<file path="config.mk">
export PLATFORM = asap7
export DESIGN_NAME = button_ctl_debouncer
export DESIGN_NICKNAME = d
export VERILOG_FILES = /design/src/rtl/button_ctl_debouncer_pkg.sv /design/src/rtl/button_ctl_debouncer_debounce_bit.sv /design/src/rtl/button_ctl_debouncer.sv
export SDC_FILE = /design/constraint.sdc
export NUM_CORES = 1
export LEC_CHECK = 0
export ABC_AREA = 1
export BUFFER_PORTS_ARGS = -buffer_cell BUFx2_ASAP7_75t_R
export CAP_MARGIN = 30
export CORE_MARGIN = 1.5
export CORE_UTILIZATION = 40
export CORNER = WC
export DETAILED_ROUTE_END_ITERATION = 12
export PLACE_DENSITY = 0.61
export SLEW_MARGIN = 20
export SYNTH_ARGS = -nofsm -noshare
export SYNTH_HDL_FRONTEND = slang
export SYNTH_SLANG_ARGS = --single-unit
</file>
<file path="constraint.sdc">
# times in ps, capacitances in fF
create_clock -name clk -period 485 [get_ports clk]
set_input_delay 145.5 -clock clk [delete_from_list [all_inputs] [get_ports clk]]
set_output_delay 145.5 -clock clk [all_outputs]
set_load 0.5 [all_outputs]
</file>
<file path="src/rtl/button_ctl_debouncer_pkg.sv">
`default_nettype none
// ---------------------------------------------------------------------------
// button_ctl_debouncer_pkg : shared ctl codes, button indices, output FSM type
// Revision 1.0
// ---------------------------------------------------------------------------
package button_ctl_debouncer_pkg;

  localparam int NUM_BTNS = 7;

  localparam int BTN_UP       = 6;
  localparam int BTN_LEFT     = 5;
  localparam int BTN_HOME     = 4;
  localparam int BTN_RIGHT    = 3;
  localparam int BTN_DOWN     = 2;
  localparam int BTN_NUM_UP   = 1;
  localparam int BTN_NUM_DOWN = 0;

  localparam logic [NUM_BTNS-1:0] CTL_CURSOR_UP    = 7'b1000000;
  localparam logic [NUM_BTNS-1:0] CTL_CURSOR_LEFT  = 7'b0100000;
  localparam logic [NUM_BTNS-1:0] CTL_HOME         = 7'b0010000;
  localparam logic [NUM_BTNS-1:0] CTL_CURSOR_RIGHT = 7'b0001000;
  localparam logic [NUM_BTNS-1:0] CTL_CURSOR_DOWN  = 7'b0000100;
  localparam logic [NUM_BTNS-1:0] CTL_NUMBER_UP    = 7'b0000010;
  localparam logic [NUM_BTNS-1:0] CTL_NUMBER_DOWN  = 7'b0000001;
  localparam logic [NUM_BTNS-1:0] CTL_WAITING      = 7'b0000000;

  localparam logic [NUM_BTNS-1:0] REPEATABLE_MASK  = 7'b0000011;

  typedef enum logic [0:0] {
    ST_IDLE = 1'b0,
    ST_HOLD = 1'b1
  } out_state_t;

  // One-hot of the highest set bit; ascending scan so the top bit wins.
  function automatic logic [NUM_BTNS-1:0] pick_highest(input logic [NUM_BTNS-1:0] ev);
    logic [NUM_BTNS-1:0] r;
    r = '0;
    for (int i = 0; i < NUM_BTNS; i++) begin
      if (ev[i]) begin
        r    = '0;
        r[i] = 1'b1;
      end
    end
    return r;
  endfunction

endpackage
`default_nettype wire

</file>
<file path="src/rtl/button_ctl_debouncer_debounce_bit.sv">
`default_nettype none
// ---------------------------------------------------------------------------
// button_ctl_debouncer_debounce_bit : 2-flop sync + restartable debounce counter
// Revision 1.0
// ---------------------------------------------------------------------------
module button_ctl_debouncer_debounce_bit #(
  parameter int DEBOUNCE_CYCLES = 500000
) (
  input  logic clk_i,
  input  logic rst_ni,
  input  logic raw_i,
  output logic stable_o
);

  localparam int CW = (DEBOUNCE_CYCLES > 0) ? $clog2(DEBOUNCE_CYCLES + 1) : 1;
  localparam logic [CW-1:0] CNT_MAX = CW'(DEBOUNCE_CYCLES);

  logic          sync0_q;
  logic          sync1_q;
  logic          stable_q;
  logic          stable_d;
  logic [CW-1:0] cnt_q;
  logic [CW-1:0] cnt_d;

  // Any cycle where the synced input agrees with the stable level restarts the interval.
  always_comb begin
    cnt_d    = '0;
    stable_d = stable_q;
    if (sync1_q != stable_q) begin
      if (cnt_q == CNT_MAX) begin
        stable_d = sync1_q;
      end else begin
        cnt_d = cnt_q + 1'b1;
      end
    end
  end

  always_ff @(posedge clk_i or negedge rst_ni) begin
    if (!rst_ni) begin
      sync0_q  <= 1'b0;
      sync1_q  <= 1'b0;
      stable_q <= 1'b0;
      cnt_q    <= '0;
    end else begin
      sync0_q  <= raw_i;
      sync1_q  <= sync0_q;
      stable_q <= stable_d;
      cnt_q    <= cnt_d;
    end
  end

  assign stable_o = stable_q;

endmodule
`default_nettype wire

</file>
<file path="src/rtl/button_ctl_debouncer.sv">
`default_nettype none
// ---------------------------------------------------------------------------
// button_ctl_debouncer : debounced pushbuttons -> one-hot ctl command pulses
// Revision 1.0
// ---------------------------------------------------------------------------
module button_ctl_debouncer
  import button_ctl_debouncer_pkg::*;
#(
  parameter int DEBOUNCE_CYCLES = 500000,
  parameter int HOLD_CYCLES     = 1,
  parameter int REPEAT_DELAY    = 25000000,
  parameter int REPEAT_PERIOD   = 10000000
) (
  input  logic                clk,
  input  logic                resetn,
  input  logic [NUM_BTNS-1:0] btn_raw,
  output logic [NUM_BTNS-1:0] ctl,
  output logic [NUM_BTNS-1:0] btn_level
);

  localparam int RPT_MAX = (REPEAT_DELAY > REPEAT_PERIOD) ? REPEAT_DELAY : REPEAT_PERIOD;
  localparam int RW      = $clog2(RPT_MAX + 1);
  localparam int HW      = (HOLD_CYCLES > 1) ? $clog2(HOLD_CYCLES) : 1;

  logic [NUM_BTNS-1:0] stable;
  logic [NUM_BTNS-1:0] stable_prev_q;
  logic [NUM_BTNS-1:0] rise;
  logic [NUM_BTNS-1:0] rpt_ev;
  logic [NUM_BTNS-1:0] ev;

  out_state_t          state_q;
  logic [HW-1:0]       hold_q;
  logic [NUM_BTNS-1:0] ctl_q;

  for (genvar i = 0; i < NUM_BTNS; i++) begin : g_btn
    button_ctl_debouncer_debounce_bit #(
      .DEBOUNCE_CYCLES(DEBOUNCE_CYCLES)
    ) u_db (
      .clk_i   (clk),
      .rst_ni  (resetn),
      .raw_i   (btn_raw[i]),
      .stable_o(stable[i])
    );

    if (REPEATABLE_MASK[i]) begin : g_rpt
      logic [RW-1:0] tmr_q;
      logic [RW-1:0] tmr_d;
      logic          first_q;
      logic          first_d;
      logic          fire;

      // Timer is zero while released, so it starts counting on the press-event cycle.
      always_comb begin
        fire    = stable[i] && (tmr_q == (first_q ? RW'(REPEAT_DELAY) : RW'(REPEAT_PERIOD)));
        tmr_d   = tmr_q + 1'b1;
        first_d = first_q;
        if (!stable[i]) begin
          tmr_d   = '0;
          first_d = 1'b1;
        end else if (fire) begin
          tmr_d   = RW'(1);
          first_d = 1'b0;
        end
      end

      always_ff @(posedge clk or negedge resetn) begin
        if (!resetn) begin
          tmr_q   <= '0;
          first_q <= 1'b1;
        end else begin
          tmr_q   <= tmr_d;
          first_q <= first_d;
        end
      end

      assign rpt_ev[i] = fire;
    end else begin : g_norpt
      assign rpt_ev[i] = 1'b0;
    end
  end

  assign rise = stable & ~stable_prev_q;
  assign ev   = rise | rpt_ev;

  always_ff @(posedge clk or negedge resetn) begin
    if (!resetn) begin
      stable_prev_q <= '0;
      state_q       <= ST_IDLE;
      hold_q        <= '0;
      ctl_q         <= CTL_WAITING;
    end else begin
      stable_prev_q <= stable;
      case (state_q)
        ST_IDLE: begin
          if (|ev) begin
            ctl_q   <= pick_highest(ev);
            hold_q  <= HW'(HOLD_CYCLES - 1);
            state_q <= ST_HOLD;
          end
        end
        ST_HOLD: begin
          // Events seen here are dropped on purpose: no queueing behind a held code.
          if (hold_q == '0) begin
            ctl_q   <= CTL_WAITING;
            state_q <= ST_IDLE;
          end else begin
            hold_q <= hold_q - 1'b1;
          end
        end
        default: state_q <= ST_IDLE;
      endcase
    end
  end

  assign ctl       = ctl_q;
  assign btn_level = stable;

endmodule
`default_nettype wire

</file>
# Yosys cells after proc, flatten, opt, wreduce, memory -nomap -nowiden
# Index checks and enable logic that the tools add are counted.
word_totals:
  register_bits: 222
  input_bits: 9
  word_cells: 121
classes:
  add_sub_neg: 10
  eq_ne: 20
  muxes: 40
  bitwise_logic: 4
  reduce_logical: 11
op_table:
  columns: ["cell", "count"]
  rows:
  - ["$mux W19", 14]
  - ["$mux W25", 6]
  - ["$add A19 B1 Y19 const B", 7]
  - ["$eq A19 B19 Y1 const B", 7]
  - ["$mux W7", 8]
  - ["$add A25 B1 Y25 const B", 2]
  - ["$eq A25 B25 Y1", 2]
  - ["$reduce_and A2 Y1", 8]
  - ["$pmux W7 S2", 1]
  - ["$mux W1", 9]
  - ["$ne A2 B2 Y1 const B", 4]
  - ["$and A7 B7 Y7", 1]
  - ["$ne A1 B1 Y1", 7]
  - ["$not A7 Y7", 1]
  - ["$or A7 B2 Y7", 1]
  - ["$reduce_or A7 Y1", 1]
  - ["$pmux W1 S2", 2]
  - ["$logic_and A1 B1 Y1", 2]
  - ["$not A1 Y1", 1]
  - ["$sub A1 B1 Y1 const B", 1]

# Depth between registers and ports, before layout
# Gate-level depths: netlist of the first run.
logic_depth:
  depth_word: 13
  mapped_depth: 11
  depth_no_buf: 10

# Cells and area by module
# Synthesis of the first run repeated with hierarchy kept, for this count alone.
hier_totals:
  cells_unflattened: 1442
  hier_area_um2: 197.253
by_module_without_submodules:
  columns: ["module", "instances", "cells_each", "area_per_inst_um2", "seq_area_each_um2"]
  rows:
  - ["button_ctl_debouncer_debounce_bit", 7, 148, 20.048, 8.340]
  - ["button_ctl_debouncer", 1, 406, 56.920, 25.398]

# Worst setup path before layout of the first run
# Ideal clock, no wire load.
synth_path:
  path_type: "register to register"
  from: "reg g_btn[1].g_rpt.tmr_q[7]"
  to: "reg g_btn[1].g_rpt.tmr_q[22]"
  setup_time_ps: 38.6
  arrival_time_ps: 381.5
  t_required_ps: 446.4
  slack_ps: 64.9
  path_stages_with_launch: 11
  n_path_buf: 1
  synth_period_minus_slack_ps: 420.1
  cell_sequence: "DFFASRHQNx1 NOR2x2 NOR2x2 NAND2x2 NOR2x2 NAND2x2 NOR2x2 NOR2x2 BUFx6f OAI21x1 AOI21x1"
synth_via:
  elab_chain_len: 4
  word_cells_on_any_way: 5
  cone_classes: "add/sub (1); eq/ne (1); mux (2); reduce/logical (1)"
synth_lines:
  columns: ["element", "line", "text"]
  rows:
  - ["from (decl)", "button_ctl_debouncer.sv:46", "logic [RW-1:0] tmr_q;"]
  - ["from (signal assigned)", "button_ctl_debouncer.sv:71", "tmr_q <= tmr_d;"]
  - ["parallel branches: the longest is 2 deep, another holds $add A25 B1 Y25", null, null]
  - ["$mux W25 *", "button_ctl_debouncer.sv:60", "end else if (fire) begin"]
  - ["$mux W25 *", "button_ctl_debouncer.sv:57", "if (!stable[i]) begin"]
  - ["via g_btn[1].g_rpt.tmr_d[22]", "button_ctl_debouncer.sv:47", "logic [RW-1:0] tmr_d;"]
# Mark *: on every way through the listed nets, which the timed path passes.
# A chain may end at the register's enable or synchronous reset.

# Worst setup path in the final report of the first run
layout_path:
  from: "reg g_btn[1].u_db.stable_q"
  to: "out btn_level[1]"
layout_rtl:
  columns: ["element", "line", "text"]
  rows:
  - ["from (decl)", "button_ctl_debouncer_debounce_bit.sv:20", "logic stable_q;"]
  - ["from (signal assigned)", "button_ctl_debouncer_debounce_bit.sv:47", "stable_q <= stable_d;"]
  - ["to (decl)", "button_ctl_debouncer.sv:18", "output logic [NUM_BTNS-1:0] btn_level"]
# No word-level cell between the ends.

==> impl_table.tex, run 1 <==
\begin{tabular}{lr}
\hline
Metric & Value \\
\hline
\multicolumn{2}{l}{\textbf{Timing}} \\
\quad Layout Skew & 11.9 ps \\
\quad Max-slew violation count & 0 \\
\quad Tcrit/Tclk final & 0.951 \\
\quad Fmax & 2170 MHz \\
\quad Worst slew margin relative to its limit & 0.292 \\
\quad \# setup viols final & 0 \\
\quad Setup slack after layout & 23.6 ps \\
\quad Setup repair after global routing missed its margin & true \\
\quad Transition time at the pin with the least slew margin & 226 ps \\
\quad Hold Worst Slack & -1.19 ps \\
\quad Final number of hold-violating endpoints & 2 \\
\quad Final critical delay including setup and external delays & 461 ps \\
\quad Setup TNS & 0 ps \\
\multicolumn{2}{l}{\textbf{Floorplan}} \\
\quad Initial core utilization & 0.404 \\
\quad Height of the die & 23.7 um \\
\quad Width of the die & 23.7 um \\
\quad Cell row count & 76 \\
\quad Number of top-level pins & 23 \\
\quad Area of the core region & 423 um\^{}2 \\
\quad Die Outline Area & 561 um\^{}2 \\
\multicolumn{2}{l}{\textbf{Critical path}} \\
\quad Terminus of the critical flop-to-flop path & g\_btn[1].g\_rpt.tmr\_q[12] \\
\quad Crit Path Class & reg -> out \\
\quad Endpoint class of the critical path & output pin \\
\quad Startpoint types & flip-flop \\
\quad R2R cell count & 9 \\
\quad Crit Path Max Fanout & 2 \\
\quad Slack of the worst reg-to-reg path & 31 ps \\
\quad Launch point of the worst reg-to-reg path & g\_btn[1].g\_rpt.first\_q \\
\quad Required time of the critical path & 340 ps \\
\quad Data arrival at the endpoint of the critical path & 316 ps \\
\multicolumn{2}{l}{\textbf{Clock tree}} \\
\quad Clock Path Buffers & 3 \\
\quad Clock latency on the worst-skew pair & 147 ps \\
\quad Root Driver & BUFx4 \\
\quad TritonCTS buffer count & 28 \\
\quad Clk sinks & 221 \\
\quad Clock tree from TritonCTS & done \\
\quad H-tree levels & 1 \\
\quad Clock-pin slew of the registers on the worst-case setup and hold paths & 25 ps \\
\multicolumn{2}{l}{\textbf{Placement}} \\
\quad Inst Count DP & 1633 \\
\quad Placed Instance Area & 188 um\^{}2 \\
\quad Gpl congestion & 0.569 \\
\quad Worst setup slack before clock tree synthesis & 33.7 ps \\
\quad Number of buffer cells added on primary ports & 22 \\
\quad Placed wire-length estimate & 1960 um \\
\multicolumn{2}{l}{\textbf{Routing}} \\
\quad Sum of routed wire length over all layers & 2760 um \\
\quad Via count & 10889 \\
\quad WL per Instance & 1.62 um \\
\quad Count of nets left with antenna violations after detail routing & 0 \\
\quad Via-to-Cell Ratio & 6.41 \\
\quad First-pass iteration count of the detailed router & 4 \\
\quad DRC violation count after routing & 0 \\
\quad Initial drt markers & 253 \\
\multicolumn{2}{l}{\textbf{Power and ir drop}} \\
\quad Reported leakage power & 1930 nW \\
\quad Logic gate share of total power & 0.060 \\
\quad PwrDens & 3450 nW/um\^{}2 \\
\quad Worst vdd rail ir drop & 2.01 mV \\
\quad Internal portion of total power & 0.492 mW \\
\quad Total net switching power & 0.185 mW \\
\quad Final total power & 0.679 mW \\
\quad Switching Share & 0.273 \\
\quad Relative contribution of sequential cells to total power & 0.367 \\
\quad Clock network power share & 0.573 \\
\multicolumn{2}{l}{\textbf{Logic synthesis}} \\
\quad \#FFs+latches synth & 221 \\
\quad Synth Warn \# & 1 \\
\quad Sequential cell area fraction in the yosys report & 0.489 \\
\quad Share of flip-flops with an asynchronous set or reset after synthesis & 1.00 \\
\quad Cell Area, Synth & 171 um\^{}2 \\
\quad Number of distinct standard cells referenced by the synthesized netlist & 35 \\
\quad Synthesized instance count & 1231 \\
\quad Average instance area after synthesis & 0.139 um\^{}2 \\
\quad Most frequently used flop master after synthesis & DFFASRHQNx1 \\
\multicolumn{2}{l}{\textbf{Layout}} \\
\quad Final std cells w/o fill & 1699 \\
\quad Final net count & 1534 \\
\quad Synth-to-layout area growth & 14.9\% \\
\quad Post-route cell area & 197 um\^{}2 \\
\quad Ant. Diodes & 0 \\
\quad Final core utilization & 0.465 \\
\quad Fraction of layout cells with a size suffix above 1 & 0.177 \\
\multicolumn{2}{l}{\textbf{Hold path}} \\
\quad Worst hold path class & in -> async \\
\multicolumn{2}{l}{\textbf{Global route}} \\
\quad Global-route wire length before repair & 4670 um \\
\quad Total overflow reported by the global router & 0 \\
\quad Total routing usage reported by global routing & 0.0599 \\
\quad Largest net degree at the start of global routing & 70 \\
\quad Number of global-route vias before repair & 10193 \\
\multicolumn{2}{l}{\textbf{Run status}} \\
\quad Failing checks & negative hold slack \\
\quad Result of the run & finished with violations \\
\multicolumn{2}{l}{\textbf{Run}} \\
\quad Max-cap violation count & 0 \\
\hline
\end{tabular}
## what timing repair did
item | in CTS | in global routing
endpoints found under the setup margin | 5 | 4
resized for setup | 1 | 2
hold buffers | 7 | 0
hold endpoints to repair | 7 | 0
setup buffers | 4 | 3
## worst max-delay path by stage
stage	to	slack [ps]	start
after global routing	btn_level[1]	-0.2	g_btn[1].u_db.stable_o
after detailed placement	g_btn[1].g_rpt.tmr_q[12]	34	g_btn[1].g_rpt.first_q
final	btn_level[1]	24	g_btn[1].u_db.stable_o
after CTS	btn_level[3]	2	g_btn[3].u_db.stable_o
after floorplan	g_btn[1].g_rpt.tmr_q[22]	65	g_btn[1].g_rpt.tmr_q[7]
after global placement	g_btn[1].g_rpt.tmr_q[12]	36	g_btn[1].g_rpt.first_q
## worst max-delay path, stage by stage (launching register included)
cell and delay [ps]:
DFFASRHQNx1 104, INVx1 32, BUFx3 32
## cells in the mapped netlist, types with 2 or more instances
cell / count / area, um^2
AO21x1: 44 / 3.85
OR2x2: 8 / 0.700
AND5x1: 2 / 0.233
DFFASRHQNx1: 221 / 83.8
AOI211x1: 2 / 0.350
NAND3x1: 14 / 2.25
AND2x2: 53 / 4.64
OR3x1: 23 / 2.01
BUFx6f: 2 / 0.292
BUFx2: 15 / 1.09
NOR3x1: 9 / 1.44
INVx2: 8 / 0.467
AND4x2: 4 / 0.467
INVx1: 214 / 9.36
AND3x4: 3 / 0.612
OA21x2: 37 / 3.78
AND2x4: 3 / 0.437
AND3x2: 4 / 0.408
BUFx3: 2 / 0.175
NOR2x2: 12 / 1.75
AND3x1: 159 / 13.9
OAI22x1: 2 / 0.292
NAND2x1: 132 / 11.5
OR4x1: 8 / 0.816
XOR2x2: 14 / 2.25
OAI21x1: 39 / 4.55
NOR2x1: 112 / 9.80
AND4x1: 24 / 2.45
AOI21x1: 49 / 5.72
NAND2x2: 7 / 1.02
## cell usage in the layout (no fill, tap or decap), types with 14 or more instances in the layout
cell / count
DFFASRHQNx1: 221
TIEHIx1: 221
INVx1: 212
AND3x1: 159
NAND2x1: 132
NOR2x1: 112
BUFx2: 62
AND2x2: 53
AOI21x1: 49
AO21x1: 44
OAI21x1: 39
OA21x2: 37
BUFx8: 33
AND4x1: 24
OR3x1: 23
NAND3x1: 14
XOR2x2: 14
## power by group through the flow
stage                     Sequential [mW]  Clock, mW  Combinational, mW
after global placement              0.255          0             0.0397
after CTS                           0.249      0.398             0.0406
final                               0.249      0.389             0.0406
after floorplan                     0.255          0             0.0268
after global routing                0.249      0.414             0.0439
after detailed placement            0.255          0             0.0398
## cell families (layout without fill, tap and decap cells)
| kind of cell | count (synthesis) | count (layout) | share of synthesized area |
|---|---|---|---|
| and+or+nand+nor | 578 | 578 | 0.320 |
| buffers and inverters | 242 | 338 | 0.0672 |
| DFF | 221 | 221 | 0.489 |
| AOI/OAI and AO/OA | 174 | 174 | 0.109 |
| xor gates and xnor gates | 15 | 15 | 0.0141 |
| other | 1 | 221 | 0.000256 |
## area by class of cell
cell class                      instances  area, um^2
Clock buffer                           48        7.64
Sequential cell                       221        83.8
Fill cell                            2140         227
Inverter                              222        9.86
Tie cell                              221        9.67
Multi-Input combinational cell        767        75.8
Clock inverter                          4       0.292
Timing Repair Buffer                   64        5.18
Tap cell                              152        4.43
## sequential cells by signal, summed over array words and instances (netlist names)
signal / flops
g_btn.u_db.stable_o: 7
g_btn.u_db.cnt_q: 133
g_btn.g_rpt.tmr_q: 50
stable_prev_q: 7
g_btn.u_db.sync1_q: 7
state_q: 1
g_btn.u_db.sync0_q: 7
ctl: 7
g_btn.g_rpt.first_q: 2
## per-layer routing
metal  vias to the layer above  routed length (um)  GRT usage
M7                           -                   0          0
M6                           0                   0          0
M5                           0                  66     0.0116
M4                          53                 153     0.0121
M3                         317                1400      0.126
M2                        6213                1140      0.142
M1                        4306                   -          -
Power figures use the tool's default switching activity.
==> inputs of run 2 (changes only) <==
- CTS_BUF_LIST: not set -> BUFx8_ASAP7_75t_R
- SETUP_SLACK_MARGIN: not set -> 5.0
==> impl_table.tex, run 2 (synthesis gave the netlist of run 1 again) <==
\begin{tabular}{lr}
\hline
Metric & Value \\
\hline
\multicolumn{2}{l}{\textbf{Critical path}} \\
\quad Standard cell with the maximum stage delay on the critical path & DFFASRHQNx1 (unchanged) \\
\quad Buffers plus inverters on the worst setup path & 2 (unchanged) \\
\quad Terminus of the critical flop-to-flop path & g\_btn[1].g\_rpt.tmr\_q[12] (unchanged) \\
\quad Endpoint class of the critical path & output pin (unchanged) \\
\quad Required time of the critical path & 340 ps (about the same) \\
\quad Cell family with most CP delay & flip-flops (unchanged) \\
\quad Number of stages on the worst setup path & 2 (unchanged) \\
\quad Crit path cell chain & INVx1 -> BUFx2 (was INVx1 -> BUFx3) \\
\quad Crit Path Max Fanout & 3 (was 2) \\
\quad Launch point of the worst reg-to-reg path & g\_btn[1].g\_rpt.first\_q (unchanged) \\
\quad Startpoint of the worst setup timing path & g\_btn[2].u\_db.stable\_o (was g\_btn[1].u\_db.stable\_o) \\
\quad R2R cell count & 9 (unchanged) \\
\quad Slack of the worst reg-to-reg path & 34 ps (was 31 ps) \\
\quad Data arrival at the endpoint of the critical path & 316 ps (about the same) \\
\quad Delay of the slowest cell on the worst path & 116 ps (was 104 ps) \\
\quad Crit Path Class & reg -> out (unchanged) \\
\quad Critical path capture point & btn\_level[2] (was btn\_level[1]) \\
\quad Startpoint types & flip-flop (unchanged) \\
\multicolumn{2}{l}{\textbf{Placement}} \\
\quad Placed wire-length estimate & 1960 um (unchanged) \\
\quad Number of buffer cells added on primary ports & 22 (unchanged) \\
\quad Gpl congestion & 0.569 (unchanged) \\
\quad Inst Count DP & 1633 (unchanged) \\
\multicolumn{2}{l}{\textbf{Clock tree}} \\
\quad TritonCTS buffer count & 28 (unchanged) \\
\quad Clock Path Buffers & 3 (unchanged) \\
\quad Clock latency on the worst-skew pair & 120 ps (was 147 ps) \\
\quad Clk sinks & 221 (unchanged) \\
\quad Clock tree from TritonCTS & done (unchanged) \\
\quad Clock-pin slew of the registers on the worst-case setup and hold paths & 23 ps (was 25 ps) \\
\quad Cells resized by post-CTS repair & 0 (was 1) \\
\quad Number of hold-repair buffers added at the cts stage & 0 (was 7) \\
\quad Root Driver & BUFx8 (was BUFx4) \\
\quad H-tree levels & 1 (unchanged) \\
\multicolumn{2}{l}{\textbf{Layout}} \\
\quad Ant. Diodes & 0 (unchanged) \\
\quad Synth-to-layout area growth & 13.8\% (was 14.9\%) \\
\quad Fill cell count & 2140 (unchanged) \\
\quad Commonest cells after routing, fill and taps aside & INVx1, DFFASRHQNx1, TIEHIx1 (was DFFASRHQNx1, TIEHIx1, INVx1) \\
\quad Largest register by flop count & g\_btn.u\_db.cnt\_q (unchanged) \\
\quad Final net count & 1521 (was 1534) \\
\quad Flip-flop count of the largest register, all copies and words added & 133 (unchanged) \\
\quad Final std cells w/o fill & 1686 (was 1699) \\
\quad Registers with the most flip-flops & g\_btn.u\_db.cnt\_q x133, g\_btn.g\_rpt.tmr\_q x50 (unchanged) \\
\quad Fraction of layout cells with a size suffix above 1 & 0.164 (was 0.177) \\
\multicolumn{2}{l}{\textbf{Routing}} \\
\quad DRC violation count after routing & 0 (unchanged) \\
\quad WL per Instance & 1.62 um (about the same) \\
\quad First-pass iteration count of the detailed router & 4 (unchanged) \\
\quad Via count & 10810 (was 10889) \\
\quad Sum of routed wire length over all layers & 2730 um (was 2760 um) \\
\quad Initial drt markers & 234 (was 253) \\
\quad Via-to-Cell Ratio & 6.41 (about the same) \\
\quad Count of nets left with antenna violations after detail routing & 0 (unchanged) \\
\multicolumn{2}{l}{\textbf{Global route}} \\
\quad Largest net degree at the start of global routing & 70 (unchanged) \\
\quad Total routing usage reported by global routing & 0.0596 (was 0.0599) \\
\quad Global-route wire length before repair & 4650 um (was 4670 um) \\
\quad Total overflow reported by the global router & 0 (unchanged) \\
\quad Number of global-route vias before repair & 10115 (was 10193) \\
\multicolumn{2}{l}{\textbf{Timing}} \\
\quad Transition time at the pin with the least slew margin & 223 ps (was 226 ps) \\
\quad Setup TNS & 0 ps (unchanged) \\
\quad Worst slew margin relative to its limit & 0.303 (was 0.292) \\
\quad \# setup viols final & 0 (unchanged) \\
\quad Final critical delay including setup and external delays & 461 ps (about the same) \\
\quad Setup repair after global routing missed its margin & false (was true) \\
\quad Layout Skew & 8.38 ps (was 11.9 ps) \\
\quad Fmax & 2170 MHz (about the same) \\
\quad Final number of hold-violating endpoints & 0 (was 2) \\
\quad Max-slew violation count & 0 (unchanged) \\
\quad Tcrit/Tclk final & 0.951 (about the same) \\
\multicolumn{2}{l}{\textbf{Power and ir drop}} \\
\quad Reported leakage power & 1890 nW (was 1930 nW) \\
\quad Worst vdd rail ir drop & 1.91 mV (was 2.01 mV) \\
\quad PwrDens & 3290 nW/um\^{}2 (was 3450 nW/um\^{}2) \\
\multicolumn{2}{l}{\textbf{Run}} \\
\quad Max-cap violation count & 0 (unchanged) \\
\multicolumn{2}{l}{\textbf{Floorplan}} \\
\quad Number of top-level pins & 23 (unchanged) \\
\quad Width of the die & 23.7 um (unchanged) \\
\quad Initial core utilization & 0.404 (unchanged) \\
\quad Height of the die & 23.7 um (unchanged) \\
\quad Cell row count & 76 (unchanged) \\
\quad Area of the core region & 423 um\^{}2 (unchanged) \\
\quad Die Outline Area & 561 um\^{}2 (unchanged) \\
\multicolumn{2}{l}{\textbf{Hold path}} \\
\quad Worst hold path class & in -> reg (was in -> async) \\
\multicolumn{2}{l}{\textbf{Run status}} \\
\quad Result of the run & complete, no violations (was finished with violations) \\
\hline
\end{tabular}
-- run 2: cell types whose count changed in the layout (fill, tap and decap cells not counted), sizes merged --
cell	change
INV	+13
BUF	-26
-- run 2: worst min-delay path by stage --
stage	from	end	slack [ps]	cells past startpoint
6_report	btn_raw[1]	g_btn[1].u_db.sync0_q	25	1
5_1_grt	btn_raw[6]	g_btn[6].u_db.sync0_q	15	1
4_1_cts	btn_raw[1]	g_btn[1].u_db.sync0_q	20	1
3_5_place_dp	g_btn[1].u_db.sync0_q	g_btn[1].u_db.sync1_q	68	1
3_3_place_gp	g_btn[5].u_db.sync0_q	g_btn[5].u_db.sync1_q	68	1
2_1_floorplan	g_btn[0].u_db.sync0_q	g_btn[0].u_db.sync1_q	67	1
-- run 2: metrics by stage --
| step | hold WS (ps) | setup slack, ps | power (mW) | area [um^2] | utilization |
|---|---|---|---|---|---|
| floorplan | 67.2 | 64.9 | 0.282 | 181 | - |
| global placement | 67.6 | 36.3 | 0.295 | 188 | 0.443 |
| detailed placement | 68.2 | 33.7 | 0.295 | 188 | 0.443 |
| CTS | 19.5 | 15.2 | 0.649 | 195 | 0.460 |
| global route | 15.4 | 7.11 | 0.668 | 195 | 0.460 |
| finish | 25.5 | 23.9 | 0.640 | 195 | 0.460 |
-- run 2: repair_timing --
item,4_1_cts,5_1_grt
hold endpoints to repair,0,0
setup buffers,1,0
setup endpoints to repair,1,0
-- run 2: per-layer routing --
metal  vias to the layer above  wire length [um]  GRT usage
M5                           0                68     0.0110
M4                          56               149     0.0124
M7                           -                 0          0
M6                           0                 0          0
M3                         307              1380      0.124
M1                        4280                 -          -
M2                        6167              1130      0.142
-- run 2: area by class of cell --
type	count	area, um^2	share of cell area
Multi-Input combinational cell	767	75.8	0.389
Tie cell	221	9.67	0.0496
Timing Repair Buffer	51	4.21	0.0216
Sequential cell	221	83.8	0.430
Clock inverter	17	0.948	0.00486
Clock buffer	35	6.12	0.0314
Inverter	222	9.83	0.0504
Tap cell	152	4.43	0.0228
-- run 2: where the power goes --
part,total [mW],switching (mW),leakage (nW),internal (mW)
clock,0.351,0.154,126,0.197
sequential,0.249,0.00322,414,0.246
combinational,0.0399,0.0288,1350,0.00968
total,0.640,0.186,1890,0.452
